<file path="src/rtl/mips_pkg.sv">
// Shared encodings for the multicycle MIPS32 controller: states, opcodes/functs,
// ALU operation codes, datapath mux selects and the decoded-instruction record.
package mips_pkg;

    typedef enum logic [2:0] {
        S_FETCH  = 3'd0,
        S_DECODE = 3'd1,
        S_EXEC   = 3'd2,
        S_MEM    = 3'd3,
        S_WB     = 3'd4
    } state_e;

    typedef enum logic [2:0] {
        C_RTYPE, C_IMM, C_LW, C_SW, C_BEQ, C_BNE, C_J
    } iclass_e;

    typedef enum logic [3:0] {
        ALU_ADD = 4'd0, ALU_SUB = 4'd1, ALU_AND = 4'd2, ALU_OR  = 4'd3,
        ALU_NOR = 4'd4, ALU_XOR = 4'd5, ALU_SLT = 4'd6, ALU_SLL = 4'd7,
        ALU_SRL = 4'd8
    } alu_op_e;

    localparam logic [5:0] OP_RTYPE = 6'h00, OP_J    = 6'h02, OP_BEQ  = 6'h04,
                           OP_BNE   = 6'h05, OP_ADDI = 6'h08, OP_SLTI = 6'h0A,
                           OP_ANDI  = 6'h0C, OP_ORI  = 6'h0D, OP_LW   = 6'h23,
                           OP_SW    = 6'h2B;

    localparam logic [5:0] FN_SLL = 6'h00, FN_SRL = 6'h02, FN_ADD = 6'h20,
                           FN_SUB = 6'h22, FN_AND = 6'h24, FN_OR  = 6'h25,
                           FN_XOR = 6'h26, FN_NOR = 6'h27, FN_SLT = 6'h2A;

    localparam logic [1:0] PC_SEQ = 2'd0, PC_BR = 2'd1, PC_JMP = 2'd2;
    localparam logic [1:0] SRCB_RT = 2'd0, SRCB_IMM = 2'd1, SRCB_SHAMT = 2'd2;

    typedef struct packed {
        iclass_e    cls;
        alu_op_e    alu_op;
        logic [1:0] alu_src_b;
        logic       reg_dst;
        logic       legal;
    } dec_t;

endpackage

</file>
<file path="src/rtl/mips_decode.sv">
// Combinational opcode/funct decoder: instruction class, ALU control,
// operand-B select, destination select and a legality flag.
module mips_decode
    import mips_pkg::*;
(
    input  logic [5:0] opcode_i,
    input  logic [5:0] funct_i,
    output dec_t       dec_o
);

    always_comb begin
        dec_o = '{cls: C_RTYPE, alu_op: ALU_ADD, alu_src_b: SRCB_RT,
                  reg_dst: 1'b0, legal: 1'b1};
        case (opcode_i)
            OP_RTYPE: begin
                dec_o.reg_dst = 1'b1;
                case (funct_i)
                    FN_ADD: dec_o.alu_op = ALU_ADD;
                    FN_SUB: dec_o.alu_op = ALU_SUB;
                    FN_AND: dec_o.alu_op = ALU_AND;
                    FN_OR:  dec_o.alu_op = ALU_OR;
                    FN_NOR: dec_o.alu_op = ALU_NOR;
                    FN_XOR: dec_o.alu_op = ALU_XOR;
                    FN_SLT: dec_o.alu_op = ALU_SLT;
                    FN_SLL: begin
                        dec_o.alu_op    = ALU_SLL;
                        dec_o.alu_src_b = SRCB_SHAMT;
                    end
                    FN_SRL: begin
                        dec_o.alu_op    = ALU_SRL;
                        dec_o.alu_src_b = SRCB_SHAMT;
                    end
                    default: dec_o.legal = 1'b0;
                endcase
            end
            OP_ADDI, OP_ANDI, OP_ORI, OP_SLTI: begin
                dec_o.cls       = C_IMM;
                dec_o.alu_src_b = SRCB_IMM;
                dec_o.alu_op    = (opcode_i == OP_ANDI) ? ALU_AND :
                                  (opcode_i == OP_ORI)  ? ALU_OR  :
                                  (opcode_i == OP_SLTI) ? ALU_SLT : ALU_ADD;
            end
            OP_LW: begin
                dec_o.cls       = C_LW;
                dec_o.alu_src_b = SRCB_IMM;
            end
            OP_SW: begin
                dec_o.cls       = C_SW;
                dec_o.alu_src_b = SRCB_IMM;
            end
            OP_BEQ: begin
                dec_o.cls    = C_BEQ;
                dec_o.alu_op = ALU_SUB;
            end
            OP_BNE: begin
                dec_o.cls    = C_BNE;
                dec_o.alu_op = ALU_SUB;
            end
            OP_J:    dec_o.cls   = C_J;
            default: dec_o.legal = 1'b0;
        endcase
    end

endmodule

</file>
<file path="src/rtl/mips_multicycle_ctrl.sv">
// Multicycle MIPS32 control FSM with memory handshakes and ack timeout.
// Build option SINGLE_STEP_EN adds a 'step' input that gates each instruction fetch.
module mips_multicycle_ctrl
    import mips_pkg::*;
#(
    parameter int ACK_TIMEOUT = 16,
    parameter int CNT_W       = 32
) (
    input  logic             CLOCK_50,
    input  logic             reset,
`ifdef SINGLE_STEP_EN
    input  logic             step,
`endif
    input  logic [5:0]       opcode,
    input  logic [5:0]       funct,
    input  logic             alu_zero,
    input  logic             imem_ack,
    input  logic             dmem_ack,
    output logic             imem_req,
    output logic             dmem_req,
    output logic             dmem_we,
    output logic             ir_write,
    output logic             pc_write,
    output logic [1:0]       pc_src,
    output logic [3:0]       alu_op,
    output logic [1:0]       alu_src_b,
    output logic             reg_write,
    output logic             reg_dst,
    output logic             mem_to_reg,
    output logic [2:0]       state,
    output logic             illegal,
    output logic             mem_err,
    output logic [CNT_W-1:0] retired
);

    state_e           state_q, state_d;
    logic [7:0]       wait_q, wait_d;
    logic             abort_q, abort_d;
    dec_t             dec_q, dec_d, dec_w;
    logic             illegal_q, illegal_d;
    logic             mem_err_q, mem_err_d;
    logic [CNT_W-1:0] retired_q, retired_d;
    logic             timeout;
    logic             run_ok;

    mips_decode u_dec (
        .opcode_i (opcode),
        .funct_i  (funct),
        .dec_o    (dec_w)
    );

    assign timeout = (wait_q == 8'(ACK_TIMEOUT - 1));

`ifdef SINGLE_STEP_EN
    logic step_q, step_prev_q, go_q;

    // A step edge arms one fetch; the arm is consumed when the IR loads.
    always_ff @(posedge CLOCK_50) begin
        if (reset) begin
            step_q      <= 1'b0;
            step_prev_q <= 1'b0;
            go_q        <= 1'b0;
        end else begin
            step_q      <= step;
            step_prev_q <= step_q;
            if (ir_write)
                go_q <= 1'b0;
            else if (step_q && !step_prev_q)
                go_q <= 1'b1;
        end
    end

    assign run_ok = go_q;
`else
    assign run_ok = 1'b1;
`endif

    always_ff @(posedge CLOCK_50) begin
        if (reset) begin
            state_q   <= S_FETCH;
            wait_q    <= '0;
            abort_q   <= 1'b0;
            dec_q     <= '0;
            illegal_q <= 1'b0;
            mem_err_q <= 1'b0;
            retired_q <= '0;
        end else begin
            state_q   <= state_d;
            wait_q    <= wait_d;
            abort_q   <= abort_d;
            dec_q     <= dec_d;
            illegal_q <= illegal_d;
            mem_err_q <= mem_err_d;
            retired_q <= retired_d;
        end
    end

    always_comb begin
        state_d    = state_q;
        wait_d     = wait_q;
        abort_d    = 1'b0;
        dec_d      = dec_q;
        illegal_d  = illegal_q;
        mem_err_d  = mem_err_q;
        retired_d  = retired_q;
        imem_req   = 1'b0;
        dmem_req   = 1'b0;
        dmem_we    = 1'b0;
        ir_write   = 1'b0;
        pc_write   = 1'b0;
        pc_src     = PC_SEQ;
        alu_op     = ALU_ADD;
        alu_src_b  = SRCB_RT;
        reg_write  = 1'b0;
        reg_dst    = 1'b0;
        mem_to_reg = 1'b0;

        // Outputs stay quiet while reset is held so nothing leaks to memory.
        if (!reset) begin
            case (state_q)
                S_FETCH: begin
                    if (abort_q || !run_ok) begin
                        wait_d = '0;
                    end else begin
                        imem_req = 1'b1;
                        if (imem_ack) begin
                            ir_write = 1'b1;
                            pc_write = 1'b1;
                            wait_d   = '0;
                            state_d  = S_DECODE;
                        end else if (timeout) begin
                            mem_err_d = 1'b1;
                            abort_d   = 1'b1;
                            wait_d    = '0;
                        end else begin
                            wait_d = wait_q + 8'd1;
                        end
                    end
                end
                S_DECODE: begin
                    dec_d = dec_w;
                    if (dec_w.legal) begin
                        state_d = S_EXEC;
                    end else begin
                        illegal_d = 1'b1;
                        state_d   = S_FETCH;
                    end
                end
                S_EXEC: begin
                    alu_op    = dec_q.alu_op;
                    alu_src_b = dec_q.alu_src_b;
                    case (dec_q.cls)
                        C_LW, C_SW: state_d = S_MEM;
                        C_BEQ, C_BNE, C_J: begin
                            pc_write  = (dec_q.cls == C_J)   ? 1'b1 :
                                        (dec_q.cls == C_BEQ) ? alu_zero : !alu_zero;
                            pc_src    = (dec_q.cls == C_J) ? PC_JMP : PC_BR;
                            retired_d = retired_q + CNT_W'(1);
                            state_d   = S_FETCH;
                        end
                        default: state_d = S_WB;
                    endcase
                end
                S_MEM: begin
                    dmem_req = 1'b1;
                    dmem_we  = (dec_q.cls == C_SW);
                    if (dmem_ack) begin
                        wait_d = '0;
                        if (dec_q.cls == C_LW) begin
                            state_d = S_WB;
                        end else begin
                            retired_d = retired_q + CNT_W'(1);
                            state_d   = S_FETCH;
                        end
                    end else if (timeout) begin
                        mem_err_d = 1'b1;
                        wait_d    = '0;
                        state_d   = S_FETCH;
                    end else begin
                        wait_d = wait_q + 8'd1;
                    end
                end
                S_WB: begin
                    reg_write  = 1'b1;
                    reg_dst    = dec_q.reg_dst;
                    mem_to_reg = (dec_q.cls == C_LW);
                    retired_d  = retired_q + CNT_W'(1);
                    state_d    = S_FETCH;
                end
                default: state_d = S_FETCH;
            endcase
        end
    end

    assign state   = state_q;
    assign illegal = illegal_q;
    assign mem_err = mem_err_q;
    assign retired = retired_q;

endmodule

</file>
<file path="config.mk">
export PLATFORM = ihp-sg13g2
export DESIGN_NAME = mips_multicycle_ctrl
export DESIGN_NICKNAME = d
export VERILOG_FILES = /design/src/rtl/mips_pkg.sv /design/src/rtl/mips_decode.sv /design/src/rtl/mips_multicycle_ctrl.sv
export SDC_FILE = /design/constraint.sdc
export NUM_CORES = 1
export LEC_CHECK = 0
export ABC_AREA = 1
export ABC_CLOCK_PERIOD_IN_PS = 3600
export BUFFER_PORTS_ARGS = -buffer_cell sg13g2_buf_4
export CAP_MARGIN = 30
export CORE_ASPECT_RATIO = 1.1
export CORE_MARGIN = 24
export CORE_UTILIZATION = 35
export DETAILED_ROUTE_END_ITERATION = 7
export HOLD_SLACK_MARGIN = 0.03
export SYNTH_ARGS = -nofsm -noshare
export SYNTH_HDL_FRONTEND = slang
export SYNTH_HIERARCHICAL = 1
export SYNTH_SLANG_ARGS = --single-unit
</file>
<file path="constraint.sdc">
create_clock -name CLOCK_50 -period 3.6 [get_ports CLOCK_50]
set_clock_uncertainty 0.05 [all_clocks]
set_input_delay 0 -clock CLOCK_50 [delete_from_list [all_inputs] [get_ports CLOCK_50]]
set_output_delay 0 -clock CLOCK_50 [all_outputs]
set_load 0.005 [all_outputs]
</file>
# [Word level (Yosys, flattened, before mapping)]
# Index checks and enable logic that the tools add are counted.
[classes] add_sub_neg=2 n_eq_ne=35 n_mux=64 bitwise=2 reduce_logical=19
[op_table] op="$mux 32" count=3
[op_table] op="$pmux 32 s3" count=1
[op_table] op="$eq 6x6->1 const B" count=9
[op_table] op="$add 32x1->32 const B" count=1
[op_table] op="$mux 8" count=4
[op_table] op="$pmux 4 s8" count=1
[op_table] op="$mux 1" count=28
[op_table] op="$eq 6x4->1 const B" count=4
[op_table] op="$mux 3" count=6
[op_table] op="$pmux 3 s6" count=1
[op_table] op="$reduce_or 9->1" count=2
[op_table] op="$mux 2" count=8
[op_table] op="$mux 4" count=4
[op_table] op="$pmux 8 s2" count=1
[op_table] op="$ne 2x2->1 const B" count=7
[op_table] op="$eq 3x2->1 const B" count=4
[op_table] op="$eq 3x3->1 const B" count=4
[op_table] op="$eq 6x2->1 const B" count=2
[op_table] op="$eq 6x3->1 const B" count=2
[op_table] op="$logic_not 6->1" count=2
[op_table] op="$pmux 3 s4" count=1
[op_table] op="$pmux 4 s3" count=1
[op_table] op="$add 8x1->8 const B" count=1
[op_table] op="$eq 8x4->1 const B" count=1
[op_table] op="other kinds (17)" count=24
[word_totals] reg_bits=56 in_bits=17 output_inout_bits=53 wordCells=132

# [Logic depth before layout (Yosys ltp)]
# Gate-level depths: netlist (run 1).
[depth] ltp_word=6 depth_mapped=15 depth_no_buf=15

# [Cells and area by module]
# The synthesis (run 1) kept the hierarchy.
[by_module_without_submodules] module="mips_multicycle_ctrl" instances=1 cells_per_inst=355 area_per_inst_um2=5145.5
[by_module_without_submodules] module="mips_decode" instances=1 cells_per_inst=72 area_per_inst_um2=593.3

# [Least setup slack after synthesis (run 1)]
# OpenSTA, ideal clock, no wires.
[synth_timing] kind="register to register" start="register state_q[1] (netlist: state[1])" end="register retired_q[30] (netlist: retired[30])" setup_time_ps=120 arrival_time_ps=1667 setup_slack_ps=1763 stages_incl_launch_ff=15 synth_period_minus_slack_ps=1837 cell_sequence="dfrbpq_1 -> nor2_2 -> nand2_2 -> nand2_1 -> nand2_2 -> nor2_2 -> nand4_1 -> nor3_2 -> nand4_1 -> nor3_2 -> nand3_1 -> nor3_2 -> nand2_2 -> nand2b_2 -> nor2b_2"
[synth_between] elab_chain_cells=3 word_cells_on_any_way=9
[synth_rtl] item="from (decl)" line_no="mips_multicycle_ctrl.sv:36" rtl="state_e state_q, state_d;"
[synth_rtl] item="from (signal assigned)" line_no="mips_multicycle_ctrl.sv:88" rtl="state_q <= state_d;"
[synth_rtl] item="$eq 3x2->1 / $eq 3x3->1 (equally long branches)" line_no="mips_multicycle_ctrl.sv:120" rtl="case (state_q)"
[synth_rtl] item="$ne 2x2->1 (no source line) / $reduce_bool 3->1 (equally long branches)"
[synth_rtl] item="$reduce_and 4->1 (no source line)"
[synth_rtl] item="to (signal assigned)" line_no="mips_multicycle_ctrl.sv:94" rtl="retired_q <= retired_d;"
[synth_rtl] item="to (decl)" line_no="mips_multicycle_ctrl.sv:42" rtl="logic [CNT_W-1:0] retired_q, retired_d;"
# Several ways; a longest one is shown, not always the timed one.
# A chain may end at the register's enable or synchronous reset.

# [Final worst setup path (run 1)]
[layout_timing] start="register state_q[2] (netlist: state[2])" end="register retired_q[30] (netlist: retired[30])"
# The elaborated chain is that of the path after synthesis.

==> impl_results.md, run 1 <==
- Crit-path most repeated cell: nand2_2
- Fin nets: 585
- Pins over their fanout limit: 0
- Finished Cell Area: 0.00735 mm^2
- TritonRoute pass-1 iters: 4
- Syn Area/Cell: 13.4 um^2
- Buf/Inv on CP: 1
- WL/cell: 20.1 um
- Share of cells above drive strength 1: 0.184
- Initial Utilization: 0.366
- Final Max Slew Viols: 0
- Total grt overflow: 0
- GRT Resource Usage Total: 0.0522
- Final setup vio count: 0
- I/O pin cnt: 70
- CP delay by family, top: simple AND/OR/NAND/NOR gates
- CP Cell Sequence: inv_2 > nand2_2 > nor2_2 > nand2_2 > nand2_2 > nor2_2 > nand4_1 > nor3_2 > nand4_1 > nor3_2 > nand3_1 > nor3_2 > nand2_2 > nand2b_2 > nor2b_2
- Syn Inst Count: 427
- Yosys Warn Count: 4
- Placed cells: 553
- Hold Violations, Final: 0
- H-tree depth: 3
- First-pass GRT wire length: 18.7 mm
- Worst-path fanout max: 7
- Hold Crit Class: in -> reg
- Post-synth top area share: 0.478
- Row count: 34
- Power Dens Cells: 159 mW/mm^2
- Final ANT Viol Nets: 0
- Worst reg2reg path depth: 15
- Skew-Pair Late Insertion Delay: 240 ps
- Post-synthesis sequential area ratio: 0.478
- Vias: 2966
- Leak: 0.554 uW
- Worst Hold Depth: 5
- WP data required: 3670 ps
- Peak supply drop: 0.00306 V
- Drt first-iter violations: 150
- Tapcell count: 0
- Fmax: 455 MHz
- Tcrit/Tclk final: 0.610
- Post-synthesis cell area: 0.00574 mm^2
- Distinct cells, synth: 30
- Area of placed instances: 0.00715 mm^2
- Remaining DRCs: 0
- CTS tree: done
- Outcome: finished, final reports clean
- Register bit total from synthesis: 56
- Routed vias/inst: 5.24
- Final hold slack: 53.3 ps
- CP Class: reg -> reg
- Max-Slew Margin vs Limit: 0.871
- Cell Int Power: 983 uW
- Clk slew on worst S/H paths: 50 ps
- Die height: 182 um
- Routed Wire Length: 11.4 mm
- Setup_tns: 0 ps
- Critical-path top delay cell: dfrbpq_1
- Clock Sinks: 56
- Largest net degree at the start of global routing: 9
- Final std cells w/o fill: 566
- Vias in the first global route: 2979
- Area grow syn2layout: 28.1%
- Clock power frac: 0.187
- CP Depth: 15
- Slowest cell delay on critical path: 260 ps
- I/O Buffers: 69
- Critical Path End Type: register
- Crit start category: register
- ANT cells: 0
- Gate power share: 0.073
- Clk buf depth: 2
- Die width: 170 um
- Tmin final: 2200 ps
- Reg power frac: 0.739
- Final GP Congestion: 0.521
- CTS Root Cell: buf_4
- Die area: 0.0310 mm^2
- Worst-margin pin slew: 323 ps
- Max Cap Viol: 0
- Fill cells: 963
- Largest cells by area after synthesis: dfrbpq_1, nor2_1, inv_1, nor3_1, nand2_1
- Core area: 0.0157 mm^2
- Leading area contributor after synthesis: dfrbpq_1
- Sw power: 184 uW
- Num CTS Buffers: 9
- Dpl hpwl: 9.57 mm
- Switching portion of total power: 0.157
- Crit path DAT: 2270 ps
- Post-layout util: 0.469
- Unrepaired setup endpoints after global routing: no
- Initial antenna violation count: 0
-- cells in the final DEF (no fill, tap or decap), types with 2 or more instances in the layout --
master	instances
buf_1	10
nor4_1	4
nand4_1	10
nand2b_1	5
nor2_2	6
a21oi_1	25
nand2_1	42
xnor2_1	3
nand3_1	18
dlygate4sd3_1	4
a221oi_1	2
nor2b_1	5
a22oi_1	3
nor3_1	39
nor3_2	3
inv_2	3
and2_1	3
dfrbpq_1	56
nand2_2	9
tiehi	56
buf_4	78
inv_1	78
nor2_1	79
o21ai_1	16
nand2b_2	2
-- registers in the layout, summed over array words and instances (netlist names) --
register  cells
abort_q       1
state         3
retired      32
wait_q        8
illegal       1
dec_q        10
mem_err       1
-- worst paths after layout --
| path | start | to | slack, ps |
|---|---|---|---|
| min | opcode[0] | dec_q[4] | 50 |
| max | state[2] | retired[30] | 1400 |
| max reg2reg | state[2] | retired[30] | 1400 |
| min reg2reg | dec_q[3] | dec_q[3] | 250 |
-- worst register-to-register path, stage by stage, from the launching register on --
cell	delay, ps
dfrbpq_1	260
inv_2	50
nand2_2	50
nor2_2	60
nand2_2	40
nand2_2	50
nor2_2	110
nand4_1	230
nor3_2	240
nand4_1	240
nor3_2	160
nand3_1	170
nor3_2	160
nand2_2	90
nand2b_2	40
nor2b_2	90
-- cell type report --
cell class | count | area (um^2) | share of cell area
inverter | 82 | 457 | 0.0622
tie | 56 | 406 | 0.0553
timing repair buffer | 83 | 1140 | 0.155
clock buffer | 9 | 131 | 0.0178
multi-input combinational | 280 | 2470 | 0.336
sequential | 56 | 2740 | 0.373
-- synth_stat cells --
cell,number
inv_2,3
xor2_1,1
dfrbpq_1,56
and2_1,3
a21oi_1,25
nor2b_1,5
inv_1,78
tiehi,1
nor3_1,39
a22oi_1,3
nor4_1,4
xnor2_1,3
nand3b_1,1
nor2_2,6
o21ai_1,16
a21o_1,1
inv_4,1
nand4_1,10
nand2b_2,2
nand2b_1,5
nor2_1,79
and4_1,1
nor4_2,1
nor3_2,3
buf_1,8
a221oi_1,2
nand2_2,9
nand2_1,42
nand3_1,18
nor2b_2,1
-- cells by family after synthesis --
logic type      Yosys count  share of synthesized area
simple gates            229                      0.343
other cells               1                    0.00126
buf+inv                  90                     0.0898
flops                    56                      0.478
compound gates           47                     0.0778
xor+xnor                  4                     0.0101
-- metal layers --
metal,wire length (um),GRT usage
Metal4,131,0
Metal5,0,0
Metal2,6430,0.131
Metal3,4830,0.0829
-- stage by stage --
step | total power (uW) | setup WS, ps
after floorplan | 924 | 1760
after global placement | 956 | 1560
after detailed placement | 957 | 1450
after CTS | 1180 | 1430
after global routing | 1210 | 1140
final | 1170 | 1400
-- timing repair --
| item | in CTS | in global routing |
|---|---|---|
| resized for setup | 0 | 0 |
| hold buffers | 4 | 0 |
| setup endpoints to repair | 0 | 0 |
| endpoints found under the hold margin | 12 | 0 |
| setup buffers | 0 | 0 |
-- power groups by stage --
stage,logic (uW),clock network [uW],registers [uW]
after global placement,81.2,0,875
after detailed placement,82.0,0,875
final,85.4,219,863
after floorplan,49.7,0,874
after global routing,97.8,254,862
after CTS,85.1,230,863
(Power assumes the default switching activity.)
==> inputs of run 2 (changes only) <==
ABC_AREA = 0   (was 1)
ABC_CLOCK_PERIOD_IN_PS = 2000   (was 3600)
clock period = 2 ns   (was 3.6 ns; I/O delays follow)
==> run 2 against run 1 <==
Against the previous run:
- fmax is 33% higher
- non-clock buffer count is 24 higher
- clock-buffer cell count stayed put
- global-route usage is 0.19 points higher
- cell count is 4.2% higher
- via count is 13% higher
- synthesized cell count is 2.8% higher
- sequential share of layout area is 3.4 points lower
- combinational power is 65% higher
- routed wire length is 14% higher
- total power is 77% higher
- sequential power is 76% higher
- largest cell class is now multi-input combinational cells
==> impl_results.md, run 2 <==
- Outcome: finished, final reports clean
- Largest family of logic cells by synthesized area: simple AND/OR/NAND/NOR gates
- Syn Area/Cell: 14.6 um^2
- Initial antenna violation count: 0
- Die height: 190 um
- GRT Resource Usage Total: 0.0542
- Tcrit/Tclk final: 0.827
- Worst-path fanout max: 8
- TritonRoute pass-1 iters: 4
- Tmin final: 1650 ps
- I/O pin cnt: 70
- ANT cells: 0
- XOR/XNOR Fraction of Synth Area: 0.0159
- Post-layout util: 0.462
- Storage cell area: 0.00274 mm^2
- Final ANT Viol Nets: 0
- Hold Violations, Final: 0
- WP data required: 2050 ps
- CP Class: reg -> reg
- Main synth FF type: dfrbpq_1
- Setup crit start: state[1]
- Vias: 3337
- Total grt overflow: 0
- Post-synthesis cell area: 0.00639 mm^2
- I/O Buffers: 69
- Post-CTS setup buffers: 0
- Most common cell after layout, fill and taps aside: buf_4
- Clk buf depth: 2
- Num CTS Buffers: 9
- Drt first-iter violations: 284
- Hold Crit Class: in -> reg
- Reg-to-reg startpoint: state[1]
- Fill cells: 1089
- Post_cts resized: 0
- Final Max Slew Viols: 0
- Setup_tns: 0 ps
- Die width: 177 um
- Register bit total from synthesis: 56
- Commonest cells after routing, fill and taps aside: buf_4, dfrbpq_1, tiehi
- Multi-input logic area: 0.00319 mm^2
- Crit start category: register
- Compound-Gate Fraction of Synth Area: 0.161
- Peak supply drop: 0.00300 V
- Share of cells above drive strength 1: 0.146
- Remaining DRCs: 0
- Leading area contributor after synthesis: dfrbpq_1
- Clock Sinks: 56
- Largest net degree at the start of global routing: 9
- Simple-Gate Fraction of Synth Area: 0.299
- Critical Path End Type: register
- Max Cap Viol: 0
- Top-count cell post-synth: dfrbpq_1
- Post-synthesis sequential area ratio: 0.429
- Post-synthesis mux area share: 0.0227
- Final GP Congestion: 0.525
- Tapcell count: 0
- CP Cell Sequence: nand2b_1 > a21o_1 > a221oi_1 > buf_8 > buf_2 > nand3_1 > a21oi_1
- Distinct cells, synth: 34
- Hold buffer count at cts: 12
- Core area: 0.0175 mm^2
- Routed vias/inst: 5.66
- Die area: 0.0336 mm^2
- Fmax: 604 MHz
- Fin nets: 609
- Post-synth top area share: 0.429
- Pins over their fanout limit: 0
- Synth top cells by count: dfrbpq_1, a21oi_1, nor2_1
- Vias in the first global route: 3422
- Area grow syn2layout: 26.5%
- Critical-path top delay cell: a221oi_1
- H-tree depth: 3
- Slowest cell delay on critical path: 400 ps
- Max-Slew Margin vs Limit: 0.820
- Unrepaired setup endpoints after global routing: no
- Worst-margin pin slew: 453 ps
- Initial Utilization: 0.365
- Crit path DAT: 1710 ps
- Syn Inst Count: 439
- Max reg flops: 32
- Dpl hpwl: 10.5 mm
- First-pass GRT wire length: 21.3 mm
- Largest cells by area after synthesis: dfrbpq_1, a21oi_1, nor2_1, a21o_1, nand2_1
- Power Dens Cells: 255 mW/mm^2
- Row count: 36
- CTS Root Cell: buf_4
- Leak: 0.619 uW
- Final setup vio count: 0
- Yosys Warn Count: 4
- Skew-Pair Late Insertion Delay: 230 ps
- CTS tree: done
- WL/cell: 22.1 um
- Clk slew on worst S/H paths: 50 ps
- Routed Wire Length: 13.0 mm
- Hold Path Origin: opcode[3]
-- run 2: cell types whose count changed after synthesis, sizes merged, moves of 6 or more --
cell	delta
inv	-44
nor2b	+15
nand2	-14
nor3	-28
buf	+12
nand3	+11
a21o	+23
a21oi	+18
and4	+6
and2	+16
a22oi	+7
mux2	+8
nor2	-43
-- run 2: metal layers --
| metal | vias up | track usage | wire (um) |
|---|---|---|---|
| Metal5 | - | 0 | 11 |
| Metal4 | 2 | 0 | 394 |
| Metal3 | 66 | 0.0795 | 5220 |
| Metal2 | 1457 | 0.144 | 7410 |
| Metal1 | 1812 | - | - |
-- run 2: worst paths after layout --
kind / end / slack [ps] / cells past startpoint
min: dec_q[5] / 60 / 6
max reg2reg: retired[20] / 350 / 7
min reg2reg: illegal / 250 / 2
max: retired[20] / 350 / 7
-- run 2: logic make-up (layout without fill, tap and decap cells) --
kind of cell | after synthesis | count (layout)
and+or+nand+nor | 211 | 211
AOI/OAI and AO/OA | 98 | 98
buffers and inverters | 58 | 154
DFF | 56 | 56
muxes | 8 | 8
xor gates and xnor gates | 7 | 7
other | 1 | 56
-- run 2: worst max-delay path, delay by kind of cell (launching register included) --
family                 cells  cell delay (ps)
buffers and inverters      2              300
and+or+nand+nor            2              240
AOI/OAI and AO/OA          3              680
DFF                        1              260
-- run 2: metrics by stage --
stage	setup slack, ps	power, uW	instances	hold slack [ps]	instance area [um^2]
after floorplan	737	1610	494	-6.16	6790
after global placement	443	1670	569	99.7	7760
after detailed placement	354	1670	569	102	7760
after CTS	328	2080	590	39.1	8080
after global routing	148	2140	590	44.3	8080
final	345	2060	590	63.1	8080
-- run 2: cell type report --
class	instances	share of cell area
Multi-Input combinational cell	324	0.395
Sequential cell	56	0.339
Timing Repair Buffer	107	0.174
Tie cell	56	0.0503
Inverter	38	0.0256
Clock buffer	9	0.0162
-- run 2: report_power, final --
part,internal [uW],switching (uW)
Sequential,1510,3.88
Combinational,61.3,79.5
Clock,166,236
